### config.mk
export PLATFORM = ihp-sg13g2
export DESIGN_NAME = rand_key_builder
export DESIGN_NICKNAME = d
export VERILOG_FILES = /design/src/rtl/rand_key_pkg.sv /design/src/rtl/rand_key_shreg.sv /design/src/rtl/rand_key_builder.sv
export SDC_FILE = /design/constraint.sdc
export NUM_CORES = 1
export LEC_CHECK = 0
export BUFFER_PORTS_ARGS = -buffer_cell sg13g2_buf_4
export CAP_MARGIN = 15
export CORE_ASPECT_RATIO = 0.9
export CORE_MARGIN = 24
export CORE_UTILIZATION = 40
export CTS_BUF_LIST = sg13g2_buf_4 sg13g2_buf_8 sg13g2_buf_16
export CTS_CLUSTER_DIAMETER = 50
export DETAILED_ROUTE_END_ITERATION = 8
export GPL_ROUTABILITY_DRIVEN = 1
export HOLD_SLACK_MARGIN = 0.06
export PLACE_DENSITY = 0.67
export SLEW_MARGIN = 20
export SYNTH_ARGS = -nofsm -noshare
export SYNTH_HDL_FRONTEND = slang
export SYNTH_SLANG_ARGS = --single-unit
### constraint.sdc
create_clock -name clk -period 1.55 [get_ports clk]
set_clock_uncertainty 0.2 [all_clocks]
set_input_delay 0.31 -clock clk [delete_from_list [all_inputs] [get_ports clk]]
set_output_delay 0.31 -clock clk [all_outputs]
set_load 0.02 [all_outputs]
### src/rtl/rand_key_pkg.sv
// Shared types and constants for the random AES key builder.
// Optional word rejection is enabled with `define RAND_REPEAT_CHECK_EN.
package rand_key_pkg;

    typedef enum logic [1:0] {
        IDLE = 2'd0,
        REQ  = 2'd1,
        CAPT = 2'd2,
        DONE = 2'd3
    } state_t;

    localparam int RND_WORD_W   = 64;
    localparam int REP_ERR_W    = 8;
    localparam int KEY_BITS_128 = 128;
    localparam int KEY_BITS_192 = 192;
    localparam int KEY_BITS_256 = 256;

    function automatic logic key_bits_legal(input int kb);
        return (kb == KEY_BITS_128) || (kb == KEY_BITS_192) || (kb == KEY_BITS_256);
    endfunction

endpackage

### src/rtl/rand_key_shreg.sv
// Key slot register: WORDS x 64-bit slots, slot 0 occupies the key MSBs.
module rand_key_shreg
    import rand_key_pkg::*;
#(
    parameter int WORDS = 2
) (
    input  logic                        clk,
    input  logic                        reset,
    input  logic                        wr_en,
    input  logic [1:0]                  wr_idx,
    input  logic [RND_WORD_W-1:0]       wr_data,
    output logic [WORDS*RND_WORD_W-1:0] data
);

    logic [RND_WORD_W-1:0] slot [WORDS];

    always_ff @(posedge clk or negedge reset) begin
        if (!reset) begin
            for (int i = 0; i < WORDS; i++) slot[i] <= '0;
        end else if (wr_en) begin
            slot[wr_idx] <= wr_data;
        end
    end

    // First-captured word is the most significant slice of the key.
    always_comb begin
        data = '0;
        for (int i = 0; i < WORDS; i++) begin
            data[(WORDS-i)*RND_WORD_W-1 -: RND_WORD_W] = slot[i];
        end
    end

endmodule

### src/rtl/rand_key_builder.sv
// Sequences LFSR word requests and assembles them into an AES key.
// `define RAND_REPEAT_CHECK_EN rejects repeated, all-zero and all-one words.
module rand_key_builder
    import rand_key_pkg::*;
#(
    parameter int KEY_BITS = 128
) (
    input  logic                  clk,
    input  logic                  reset,
    input  logic                  start,
    output logic                  rnd_ready,
    input  logic [RND_WORD_W-1:0] rnd_data,
    output logic [KEY_BITS-1:0]   key_out,
    output logic                  key_valid,
    input  logic                  key_ready,
    output logic                  busy,
    output logic [REP_ERR_W-1:0]  rep_err
);

    localparam int         WORDS = KEY_BITS / RND_WORD_W;
    localparam logic [1:0] LAST  = 2'(WORDS - 1);

    state_t     state, state_nxt;
    logic [1:0] cnt;
    logic       word_ok;
    logic       wr_en;

`ifdef RAND_REPEAT_CHECK_EN
    logic [RND_WORD_W-1:0] prev_word;
    logic [REP_ERR_W-1:0]  rep_cnt;

    assign word_ok = (rnd_data != prev_word) && (rnd_data != '0) && (rnd_data != '1);

    // prev_word survives across keys; only reset clears it.
    always_ff @(posedge clk or negedge reset) begin
        if (!reset) begin
            prev_word <= '0;
            rep_cnt   <= '0;
        end else if (state == CAPT) begin
            if (word_ok) begin
                prev_word <= rnd_data;
            end else if (rep_cnt != '1) begin
                rep_cnt <= rep_cnt + 1'b1;
            end
        end
    end

    assign rep_err = rep_cnt;
`else
    assign word_ok = 1'b1;
    assign rep_err = '0;
`endif

    always_ff @(posedge clk or negedge reset) begin
        if (!reset) begin
            state <= IDLE;
            cnt   <= '0;
        end else begin
            state <= state_nxt;
            if (state == IDLE && start) begin
                cnt <= '0;
            end else if (state == CAPT && word_ok && cnt != LAST) begin
                cnt <= cnt + 1'b1;
            end
        end
    end

    always_comb begin
        state_nxt = state;
        rnd_ready = 1'b0;
        key_valid = 1'b0;
        wr_en     = 1'b0;
        case (state)
            IDLE: if (start) state_nxt = REQ;
            REQ: begin
                rnd_ready = 1'b1;
                state_nxt = CAPT;
            end
            CAPT: begin
                wr_en     = word_ok;
                state_nxt = (word_ok && cnt == LAST) ? DONE : REQ;
            end
            DONE: begin
                key_valid = 1'b1;
                if (key_ready) state_nxt = IDLE;
            end
            default: state_nxt = IDLE;
        endcase
    end

    assign busy = (state != IDLE);

    rand_key_shreg #(
        .WORDS(WORDS)
    ) u_shreg (
        .clk     (clk),
        .reset   (reset),
        .wr_en   (wr_en),
        .wr_idx  (cnt),
        .wr_data (rnd_data),
        .data    (key_out)
    );

endmodule

After elaboration in Yosys (flattened, before gate mapping)
Cells that the tools add are included.

word-level totals
  logic and storage cells = 34
  bits in registers = 132
  output and inout bits = 139
  input bits = 68

operators by class
  bitwise logic cells = 1
  eq/ne operators = 7
  reductions and logical operators = 7
  add/sub/neg operators = 1
  mux-type cells = 12
  $lt $le $gt $ge = 2

operator list
  kind                                                                                  count
  128-bit bitwise mux                                                                   1
  64-bit demux with 1-bit select                                                        1
  64-bit two-way mux                                                                    1
  2-bit two-way mux                                                                     5
  2-bit case mux with 4 select lines                                                    1
  2-bit by 1-bit == test with 1-bit output (second input constant)                      2
  2-bit == test (second input constant)                                                 2
  2-bit inequality test (second input constant)                                         2
  2-bit nonzero test                                                                    2
  3-bit by 2-bit greater-or-equal comparator with 1-bit output (second input constant)  1
  1-bit logical AND                                                                     3
  3-bit by 1-bit less-than comparator with 1-bit output (second input constant)         1
  1-bit two-way mux                                                                     3
  2-bit inverter with 3-bit output                                                      1
  2-bit by 1-bit adder with 2-bit output (second input constant)                        1
  2-bit logical NOT                                                                     1
  2-bit by 1-bit inequality test with 1-bit output (second input constant)              1
  2-bit AND reduction                                                                   1

Depth between registers and ports, before layout
Gate-level depths: netlist (run 1).

  word-level depth = 6
  depth in mapped cells = 5
  gate-level depth less buffers = 3

Cells and area by module
A second synthesis (run 1) with hierarchy kept.

second synthesis, totals
  cell total of the unflattened synthesis = 304
  area total of the unflattened synthesis = 9641.7 sq um

by module, submodules not included
  module            area an instance (sq um)  sequential area each (sq um)  instances  cells an instance
  rand_key_shreg    9220.8                    6270.6                        1          273
  rand_key_builder  420.9                     196.0                         1          31

Worst setup path before layout (run 1)
Ideal clock, no wire load.

  kind = flip-flop to flip-flop
  from = register state[0]
  to = register u_shreg.slot (netlist bit u_shreg.data[100])
  setup time = 119 ps
  setup slack = 401 ps
  stages on the path, launching flop included = 6
  arrival = 830 ps
  path buffers = 2
  period minus slack after synthesis = 1149 ps
  required time = 1231 ps
  cell sequence = dfrbpq_1 -> nand2b_2 -> or3_2 -> buf_16 -> buf_16 -> mux2_1

between the ends
  word-level cells in the longest chain between the ends = 2

RTL lines
  element                        RTL line                source
  start, declared                rand_key_builder.sv:23  state_t state, state_nxt;
  start signal, assigned         rand_key_builder.sv:59  state <= state_nxt;
  2-bit == test                  rand_key_builder.sv:73  case (state)
  1-bit two-way mux              rand_key_builder.sv:73
  end signal, assigned by index  rand_key_shreg.sv:21    slot[wr_idx] <= wr_data;
  end, declared                  rand_key_shreg.sv:15    logic [RND_WORD_W-1:0] slot [WORDS];

Every way passes these cells.
A chain may end at the register's enable or synchronous reset.

Final worst setup path (run 1)
  from = register state[1]
  to = output key_valid

between the ends
  word-level cells in the longest chain between the ends = 2

RTL lines
  element            RTL line                source
  2-bit == test      rand_key_builder.sv:73
  1-bit two-way mux  rand_key_builder.sv:73
  end, declared      rand_key_builder.sv:14  output logic key_valid,

Every way passes these cells.

==> results.txt, run 1 <==
The number of vias per cell works out to 5.473. Summing every instance area after synthesis gives 0.009517 mm2. Entering global routing, the biggest net connects 17 pins. The max-slew violation total from the final report was 0; the number of routed nets with antenna violations was 0.

CTS built an H-tree with a depth of 5. The routability-driven placement congestion ratio was 0.5896. Nature of the critical path startpoint: a register. The aggregate negative setup slack is 0 ns. The flow ran to the end, but the final reports show violations. Clock-pin slew was measured on the worst setup and hold paths at 0.02 ns.

The start-to-end type of the worst setup path is reg -> out. Pin placement for this block handled 207 I/O pins. At the later pin of the worst-skew pair, clock insertion delay measures 0.36 ns. The number of max-fanout violations in the final report was 1. Headroom to the max-slew limit came out at 88.62%. The final critical-path required period is 1.430 ns, and the total wirelength of the detailed-routed design is 22920 um. The logs give 7.494% for the overall fraction of global-route tracks in use and 0 for the number of antenna violations at the first check in global routing.

The first detailed-routing pass took 4 iterations. The number of global-route vias before repair came out at 4129. Max-cap violations in this run came to 0. The run gives 1.04 ns as the required time of the critical path. Setup repair after global routing left no endpoint under its margin. STA classifies the critical path endpoint as an output port. Clock tree synthesis found a total of 132 sinks. The final reports fail on fanout limit.

Internal power consumption: 13.23 mW. The design received a total of 0 well taps at floorplan. The initial DRC count was 129; the final cell count without fillers was 649. Of all nets on the critical path, the largest fanout is 8. The post-cts repair resize count came out at 0. After Yosys synthesis, XOR and XNOR cells account for 0% of the synthesized area. Dividing the detail-routed wire length by the instance count gives 35.32 um.

The run gives 0 as the number of antenna diodes. The top achievable clock speed is 699.2 MHz, and the net switching component of the power is 4.219 mW. The fraction of the mapped netlist area in simple logic gates works out to 1.392%. The path class of the lowest-slack min-delay path was in -> async. Synthesis produced a netlist whose cell count is 302.

After routing the design area is 0.01497 mm2. For this configuration, the core starts out at a cell density of 40.84%. The unique cell type count in the Yosys netlist was 21. The number of buffers created by CTS came out at 49. At the worst endpoint, the arrival time is 0.92 ns. After synthesis the netlist holds a flip-flop and latch count of 132. Clock tree synthesis selected as its root buffer the cell buf_8. After clock tree synthesis, the setup repair step added 0 buffers. TritonCTS built the clock tree. IR analysis of the VDD net gives a maximum drop of 9448 uV. The synthesized netlist devotes 0.5148% of its cell area to compound gates.

The first global-routing pass estimated 33490 um of wire. After legalization and detailed placement, the total HPWL measured 17380 um. The layout overhead on the synthesized area works out to 57.31%. The routed layout has 3552 vias. The multiplexer fraction of the synthesized cell area works out to 24.48%.

The run gives 715 as the net total in the final layout. The switching fraction of total power came out at 24.17%. For the count of final hold-check violations, the log shows 0.

Combinational family with the most area after synthesis: multiplexers. The clock network burns 24.5% of the power. Sequential elements use 67.95% of the synthesized area. For the pin with the worst max-slew slack, the measured transition is 0.2854 ns. The die is 194.3 um tall. Post-placement cell count: 529. In the routed design, unresolved DRC markers number 0. The die is 210.6 um wide. The cell area after placement was 0.01235 mm2. Summed over all cells, the static leakage comes to 699.1 nW. The floorplan core area is 0.02330 mm2, and the per-instance average area after synthesis is 31.51 um2. Of the available clock period, the critical path in the final layout requires 92.27%.

The initialized floorplan defines 38 standard-cell rows. The logs give 0 for the final global-route overflow total and 3 for the number of buffers on the longest clock path. The cell area power density was 1166 mW/mm2. The run gives 31.5% as the part of the power in combinational logic. Sequential cells account for 44.0% of the total power. The die covers 0.04092 mm2. Input and output buffers added on the ports amount to 198. The share of final-layout standard cells stronger than drive strength 1 was 42.68%.

The tools report the post-route total power as 17.45 mW. The logs give 1 for the warning count from the yosys run and 0 for the final setup violation count.
per-layer routing:
layer | track usage [%] | vias up | routed length, um
Metal2 | 17.80 | 1679 | 12070
Metal1 | - | 1861 | -
Metal3 | 12.77 | 12 | 10800
Metal4 | 0 | 0 | 46
Metal5 | 0 | - | 0
cell type report:
class / instances / area (um2)
multi-input combinational: 146 / 2511
timing repair buffer: 309 / 4404
sequential: 132 / 6467
tie: 8 / 58.06
fill: 999 / 8334
clock inverter: 4 / 21.77
clock buffer: 49 / 1504
inverter: 1 / 5.443
worst max-delay path, cell delays in order (launching register included):
cell and delay [ns]:
dfrbpq_1 0.19, buf_1 0.15, and2_1 0.13, buf_4 0.10
registers in the layout, summed over array words and instances (netlist names):
register	cells
u_shreg.data	128
state	2
cnt	2
power by group through the flow:
stage	Sequential (mW)	Combinational, mW	Clock [mW]
after floorplan	8.44	2.09	0
after global placement	7.69	5.35	0
after detailed placement	7.71	5.41	0
after CTS	7.70	5.55	4.33
after global routing	7.83	5.81	4.52
final	7.69	5.49	4.28
Yosys cell counts:
master    number  area (um2)
mux2_1       124        2250
nor2b_1        2       18.14
a21oi_1        2       18.14
nand2b_1       3       27.22
or2_2          1       10.89
inv_1          1       5.443
a21o_1         1       12.70
buf_16         7       317.5
buf_1          8       58.06
dfrbpq_1     132        6467
tielo          1       7.258
o21ai_1        2       18.14
buf_2          1       9.072
or3_2          1       14.52
nor2_1         1       7.258
buf_8          6       141.5
mux2_2         4       79.83
and2_1         1       9.072
nand2b_2       1       14.52
nand2_1        2       14.52
nor3_2         1       16.33
through the flow:
step / utilization [%] / hold WS (ns) / worst slack (ns)
2_1_floorplan: - / 0.08716 / 0.4014
3_3_place_gp: 53.00 / 0.1018 / 0.2317
3_5_place_dp: 53.00 / 0.1121 / 0.1622
4_1_cts: 64.24 / 0.06605 / 0.09593
5_1_grt: 64.24 / 0.06025 / 0.04321
6_report: 64.24 / 0.05724 / 0.1198
placed cells by master, fill, tap and decap left out, drive strengths merged:
| master | count |
|---|---|
| buf | 291 |
| dlygate4sd3 | 67 |
| or3 | 1 |
| nor2b | 2 |
| mux2 | 128 |
| inv | 5 |
| tielo | 8 |
| nand2 | 2 |
| a21o | 1 |
| o21ai | 2 |
| nor3 | 1 |
| a21oi | 2 |
| dfrbpq | 132 |
| and2 | 1 |
| nand2b | 4 |
| nor2 | 1 |
| or2 | 1 |
worst paths after layout:
path	from	to	slack, ns	cells after the start
min in group clk	u_shreg.data[40]	u_shreg.data[40]	0.12	1
max	state[1]	key_valid	0.12	3
min	reset	u_shreg.data[20]	0.06	2
max reg2reg	state[0]	u_shreg.data[112]	0.12	4
max in group asynchronous	reset	u_shreg.data[64]	0.71	3
min reg2reg	u_shreg.data[40]	u_shreg.data[40]	0.12	1
logic make-up (layout without fill, tap and decap cells):
logic type | Yosys count | count (layout)
buffers and inverters | 23 | 363
and+or+nand+nor | 13 | 13
muxes | 128 | 128
other | 1 | 8
DFF | 132 | 132
AOI/OAI and AO/OA | 5 | 5
timing repair:
| item | CTS | global route |
|---|---|---|
| setup endpoints to repair | 0 | 0 |
| hold buffers | 67 | 0 |
| endpoints found under the hold margin | 132 | 0 |
Power figures use the tool's default switching activity.
==> run 2: changes to the inputs <==
CORE_MARGIN = default   (was 24)
CTS_BUF_LIST = default   (was sg13g2_buf_4 sg13g2_buf_8 sg13g2_buf_16)
REMOVE_ABC_BUFFERS = 1   (was default)
==> run 2 against run 1 <==
The flow still finishes with violations (fanout limit). Non-clock buffer count increased by 6. Combinational power decreased by 2%. Final area about the same. Register-to-register slack improved by 0.09 ns. Setup slack got worse by 0.036 ns. Worst hold slack improved by 0.016 ns. Global-route usage increased by 0.56 points. Wire length decreased by 6.7%. Sequential power about the same. Clock-buffer cell count unchanged. Maximum frequency decreased by 2.5%. Utilization decreased by 0.062 points. Largest cell class unchanged.
==> results.txt, run 2 (synthesis gave the netlist of run 1 again) <==
VDD sags by at most 10030 uV. The pin count of the biggest net entering global routing is 17. Derived from the worst setup path, the maximum achievable clock frequency is 681.9 MHz.

The min-delay analysis places its worst path in the category in -> async. Max-cap violations in this run came to 0. The wire length the detailed router placed on Metal2 came out at 11370 um. The final global-route overflow total was 0; the number of max-fanout violations in the final report was 1.

Die height: 181.3 um. The H-tree generated during clock tree synthesis spans 5 levels. The start-to-end type of the worst setup path was reg -> out. The max-slew violation total from the final report was 0; the number of flip-flops in the largest register was 128.

The worst max-slew margin expressed relative to the limit is 90.39%, and the final setup violation count is 0. Leaving out fill and tap cells, the most frequent cells in the layout are buf_4 (200), dfrbpq_1 (132), mux2_1 (124). For the length of routed Metal3 wiring, the log shows 9922 um.

OpenSTA, run right after detailed placement, puts the worst setup slack at 0.1879 ns. The post-route netlist has 41.68% of its cells at a drive strength greater than 1. The tools report the Metal3 global-route usage as 13.51%. The run gives 1.04 ns as the required time of the critical path. The root buffer cell chosen for the clock tree is buf_8. The maximum fanout encountered on the critical timing path was 8. The run finished, with violations left. Dividing the detail-routed via count by the number of cells gives 5.388. The overall fraction of global-route tracks in use was 8.057%.

The slowest cell on the critical path was dfrbpq_1. Broken down by cell family, the worst path's largest delay share belongs to buffers and inverters. Nature of the critical path startpoint: a register. The floorplan core area was 0.02330 mm2; the utilization of the core after routing was 64.18%. The floorplan die width came out at 197.6 um.

The first detailed-routing pass took 4 iterations. The number of buffers and inverters on the critical path is 2. Counting every sink on the clock net gives 132.

The net total in the final layout is 721. The final reports fail on fanout limit. The clock passes through at most 3 buffers.

On the worst path, the slowest cell contributes a delay of 0.18 ns. The die covers 0.03583 mm2. Setup repair after global routing left no endpoint under its margin.

The initial DRC count was 111. The tools report the effective utilization at floorplan as 40.84%. Leaving out fill and tap cells, the most frequent cell in the layout is buf_4. The clock transition time at the flip-flop clock pins of the worst setup and hold paths is 0.02 ns. The actual transition at the worst max-transition pin is 0.2410 ns, and the first-pass GRT wire length is 32390 um. Total Metal4 wirelength after detailed routing: 104 um. Count of final hold-check violations: 0. Global routing used 19.18% of the available Metal2 tracks. The post-route worst setup slack is 0.08360 ns, and the final clock period utilization by the worst path is 94.61%. Number of buffers created by CTS: 49.

The tools report the number of global-route vias before repair as 4100. Number of antenna violations at the first check in global routing: 0. For the worst-skew pair, the clock arrives at the later sink with an insertion delay of 0.36 ns.

In this run the most used layer during global routing was Metal2. The run gives 3529 as the count of vias placed by the detailed router. The arrival time at the worst endpoint came out at 0.96 ns. Routability-driven placement finished with a final weighted congestion of 0.5389. Power spread over the standard cell area amounts to 1158 mW/mm2. The run gives 38 as the placement row count. The run gives 0 as the residual DRC count.

Post-route worst hold slack: 0.07366 ns. The flow inserted 0 tap cells. Relative to the synthesized area, the layout overhead comes to 57.16%. For this run, global-route usage on Metal4 was measured as 0.08581%.

Kind of end point of the critical path: an output port. The leakage power summed over all cells came out at 700.3 nW. For the total wirelength of the detailed-routed design, the log shows 21390 um. In this run the remaining antenna-violating nets after routing total 0. Total power for the finished layout comes to 17.32 mW. The number of placed I/O pins is 207. Dividing the detail-routed wire length by the instance count gives 32.66 um. Input and output buffers added on the ports amount to 198. TritonCTS built the clock tree. The number of antenna diodes in the final layout is 0. Traced cell by cell, the critical path runs through buf_1 > and2_1 > buf_4. The wire-length estimate of the detail-placed layout is 16170 um. The final critical-path required period was 1.466 ns.
## run 2: cell types whose count changed in the layout (fill, tap and decap cells not counted), sizes merged
cell  previous run  this run
buf            291       297
## run 2: power breakdown
part / internal (mW) / switching (mW)
sequential: 7.00 / 0.687
combinational: 3.14 / 2.22
clock: 3.06 / 1.21
total: 13.2 / 4.12
## run 2: per-layer routing
metal / share of wire (%) / vias to the layer above
Metal1: - / 1864
Metal2: 53 / 1649
Metal3: 46 / 16
Metal4: 0.49 / 0
Metal5: 0 / -
## run 2: through the flow
stage	setup TNS (ns)	cells	area (um2)
final	0	655	14960
after detailed placement	0	535	12330
after CTS	0	655	14950
after global routing	0	655	14960
after floorplan	-65.04	287	9041
after global placement	0	535	12330
## run 2: layout make-up
| type | instances | area [um2] |
|---|---|---|
| Fill cell | 1006 | 8348 |
| Sequential cell | 132 | 6467 |
| Timing Repair Buffer | 315 | 4389 |
| Multi-Input combinational cell | 146 | 2511 |
| Clock buffer | 49 | 1504 |
| Tie cell | 8 | 58.06 |
| Clock inverter | 4 | 21.77 |
| Inverter | 1 | 5.443 |
## run 2: final timing paths
kind | from | end | slack (ns) | cells past startpoint
max | state[1] | key_valid | 0.08 | 3
min | reset | u_shreg.data[100] | 0.07 | 2
max reg2reg | state[0] | u_shreg.data[16] | 0.21 | 5
min reg2reg | cnt[1] | cnt[1] | 0.11 | 1
max in group asynchronous | reset | u_shreg.data[93] | 0.72 | 3
min in group clk | cnt[1] | cnt[1] | 0.11 | 1
## run 2: what timing repair did
item | 4_1_cts | 5_1_grt
endpoints found under the setup margin | 0 | 1
hold endpoints to repair | 132 | 0
hold buffers | 67 | 0
setup buffers | 0 | 0
gates resized for setup | 0 | 1
==> run 3: changes to the inputs <==
CELL_PAD_IN_SITES_DETAIL_PLACEMENT = 0   (was default)
CELL_PAD_IN_SITES_GLOBAL_PLACEMENT = 1   (was default)
PLACE_DENSITY = default   (was 0.67)
PLACE_DENSITY_LB_ADDON = 0.1   (was default)
==> run 3 against run 2 <==
The flow still finishes with violations (fanout limit). Total power is essentially flat. Register-to-register slack lost 0.03 ns. Final area grew 0.30%. Maximum frequency grew 1.2%. Combinational power is essentially flat. Clock power is essentially flat. Die area is the same. Flip-flop and latch count is the same. Worst hold slack gained 0.0080 ns. Cell count grew 0.31%. Setup slack gained 0.018 ns. Critical endpoint unchanged. Highest routed layer unchanged.
==> results.txt, run 3 (synthesis gave the netlist of run 1 again) <==
The flow ran to the end, but the final reports show violations. The checks that failed: fanout limit. The tools report the estimated wirelength of the detail-placed design as 16080 um. The area growth from synthesis to layout is 57.64%. The number of detailed-routing iterations run before antenna repair came out at 6. The run gives 0.02330 mm2 as the floorplan core area. The tools report the master cell of the clock root buffer as buf_8. The tools report the Metal4 layer usage reported by global route as 0%. Of the total power, the clock network draws 24.7%.

The delay of the slowest cell on the worst path was 0.19 ns. Clock latency on the worst-skew pair, taken at its later pin, is 0.37 ns. Data on the critical path arrives at its endpoint at 0.94 ns. After clock tree synthesis, the setup repair step added 0 buffers. Power spread over the standard cell area amounts to 1154 mW/mm2. Clock tree synthesis inserted a total of 49 buffers. The logs give 691.0 nW for the leakage power summed over all cells and 64.37% for the utilization of the core after routing.

The number of antenna diodes was 0. The number of antenna violations at the first check in global routing is 0, and the maximum fanout encountered on the critical timing path is 8. The required time of the critical path is 1.04 ns, and the residual DRC count is 0. The routability-driven placement congestion ratio is 0.5693. Wire length the detailed router placed on Metal2: 10570 um. The count of vias placed by the detailed router was 3489. The worst max-slew margin expressed relative to the limit is 90.50%, and the number of routed nets with antenna violations is 0. On the final layout, the worst hold slack is 0.08170 ns. In the global route stage, overall resource usage came out at 7.903%.

Clock sink count: 132. Measured along the x axis, the die boundary spans 197.6 um. Setup repair after global routing left no endpoint under its margin. The logs give 18.29% for the global routing usage on Metal2 and 0 for the max-slew violation total from the final report. The first-pass GRT wire length was 31240 um.

For the count of final hold-check violations, the log shows 0. TritonCTS built the clock tree. In the layout the commonest cells are buf_4 (202), dfrbpq_1 (132), mux2_1 (124).

For the final routed database, the setup TNS stands at 0 ns. At the end of the flow, the number of nets in the layout was 723. The path class of the lowest-slack min-delay path is in -> async.

The number of max-fanout violations in the final report was 1. Global routing consumed, on the Metal3 layer, 13.73% of the routing resources. After detailed routing, the average wire length per cell comes to 31.84 um. The number of placed I/O pins is 207, and the number of levels the H-tree was split into is 5. The share of final-layout standard cells stronger than drive strength 1 works out to 42.01%. Number of cell instances on the worst register-to-register path: 5.

The routed design uses 10290 um of Metal3 wire. The slowest cell on the critical path was dfrbpq_1. The routed design uses 59 um of Metal4 wire. The run gives 690.4 MHz as the top achievable clock speed. Family with the most delay on the worst path: buffers and inverters. The tools report the placement row count as 38.

Clock-pin slew was measured on the worst setup and hold paths at 0.02 ns. The final critical-path required period is 1.448 ns, and the effective utilization at floorplan is 40.84%. The floorplan die area was 0.03583 mm2; the worst IR drop on VDD was 8609 uV. Counting the fill cells in the layout gives 1026.

The tool flagged a number of max-cap violations equal to 0. In this run the most used layer during global routing was Metal2. The post-cts repair resize count was 0; the total number of tap cells was 0. The net switching component of the power was 4.089 mW.

The total wirelength of the detailed-routed design was 20920 um; the die height was 181.3 um. The tools report the initial DRC count as 99. Start-to-end type of the worst setup path: reg -> out. Combinational cells account for 30.8% of the total power. In the final layout, the multi-input gates occupy 0.002511 mm2. The clock passes through at most 3 buffers.

For the footprint of the flip-flops and latches, the log shows 0.006467 mm2. The internal power consumption is 13.23 mW, and the number of buffers and inverters on the critical path is 2. The kind of end point of the critical path was an output port. After clock tree synthesis, the flow added hold-fix buffers numbering 67. In the routed layout, each cell is associated on average with a via count of 5.311. STA classifies the critical path startpoint as a register. The number of global-route vias before repair is 4112, and the port buffer count is 198.

Source of the worst register-to-register timing path: state[0]. The tools report the pin count of the biggest net entering global routing as 17. In this run switching power makes up 23.61% of total power.

Across all register-to-register paths, the minimum setup slack is 0.18 ns. The library cell used most frequently in the layout, excluding fill and tap cells, is buf_4. The register with the most flip-flops in the layout has 128 of them.

For the pin with the worst max-slew slack, the measured transition is 0.2382 ns. Summed over all layers, the global routing overflow is 0. The portion of total power attributed to sequential cells came out at 44.4%.

The worst register-to-register path ends at u_shreg.data[47]. The critical path goes through buf_1 > and2_1 > buf_4. Setup violations remaining at the end of the flow were counted as 0.

In the finished design, the share of the clock period the worst path needs comes to 93.45%.
-- run 3: cell types whose count changed in the layout (fill, tap and decap cells not counted) --
cell / change
buf_1: -1
buf_4: +2
buf_8: +1
-- run 3: how the worst max path moves through the flow --
stage | startpoint | end | slack [ns] | cells after the start
4_1_cts | state[1] | key_valid | 0.08 | 3
3_5_place_dp | state[0] | u_shreg.data[47] | 0.18 | 5
3_3_place_gp | state[0] | u_shreg.data[21] | 0.22 | 5
5_1_grt | state[1] | key_valid | 0.02 | 3
2_1_floorplan | state[0] | u_shreg.data[0] | -1.00 | 3
6_report | state[1] | key_valid | 0.10 | 3
-- run 3: layout make-up --
class | instances | area share [%]
multi-input combinational | 146 | 16.74
timing repair buffer | 317 | 29.56
clock inverter | 4 | 0.1451
tie | 8 | 0.3870
inverter | 1 | 0.03628
sequential | 132 | 43.11
clock buffer | 49 | 10.03
-- run 3: power by group through the flow --
stage	Sequential [mW]	Clock (mW)	Combinational (mW)
global route	7.85	4.52	5.67
detailed placement	7.73	0	5.31
CTS	7.72	4.34	5.43
global placement	7.73	0	5.26
floorplan	8.44	0	1.85
finish	7.70	4.28	5.34
-- run 3: per-stage QoR --
| stage | total power, mW | cells | setup WS [ns] | cell area [um2] |
|---|---|---|---|---|
| after global placement | 12.99 | 537 | 0.2164 | 12380 |
| after global routing | 18.03 | 657 | 0.02395 | 15000 |
| after CTS | 17.49 | 657 | 0.07557 | 15000 |
| final | 17.32 | 657 | 0.1016 | 15000 |
| after detailed placement | 13.03 | 537 | 0.1825 | 12380 |
| after floorplan | 10.28 | 287 | -1.002 | 9041 |
-- run 3: per-layer routing --
metal / part of all wire (%) / vias up
Metal1: - / 1879
Metal2: 51 / 1603
Metal3: 49 / 7
Metal4: 0.28 / 0
Metal5: 0 / -
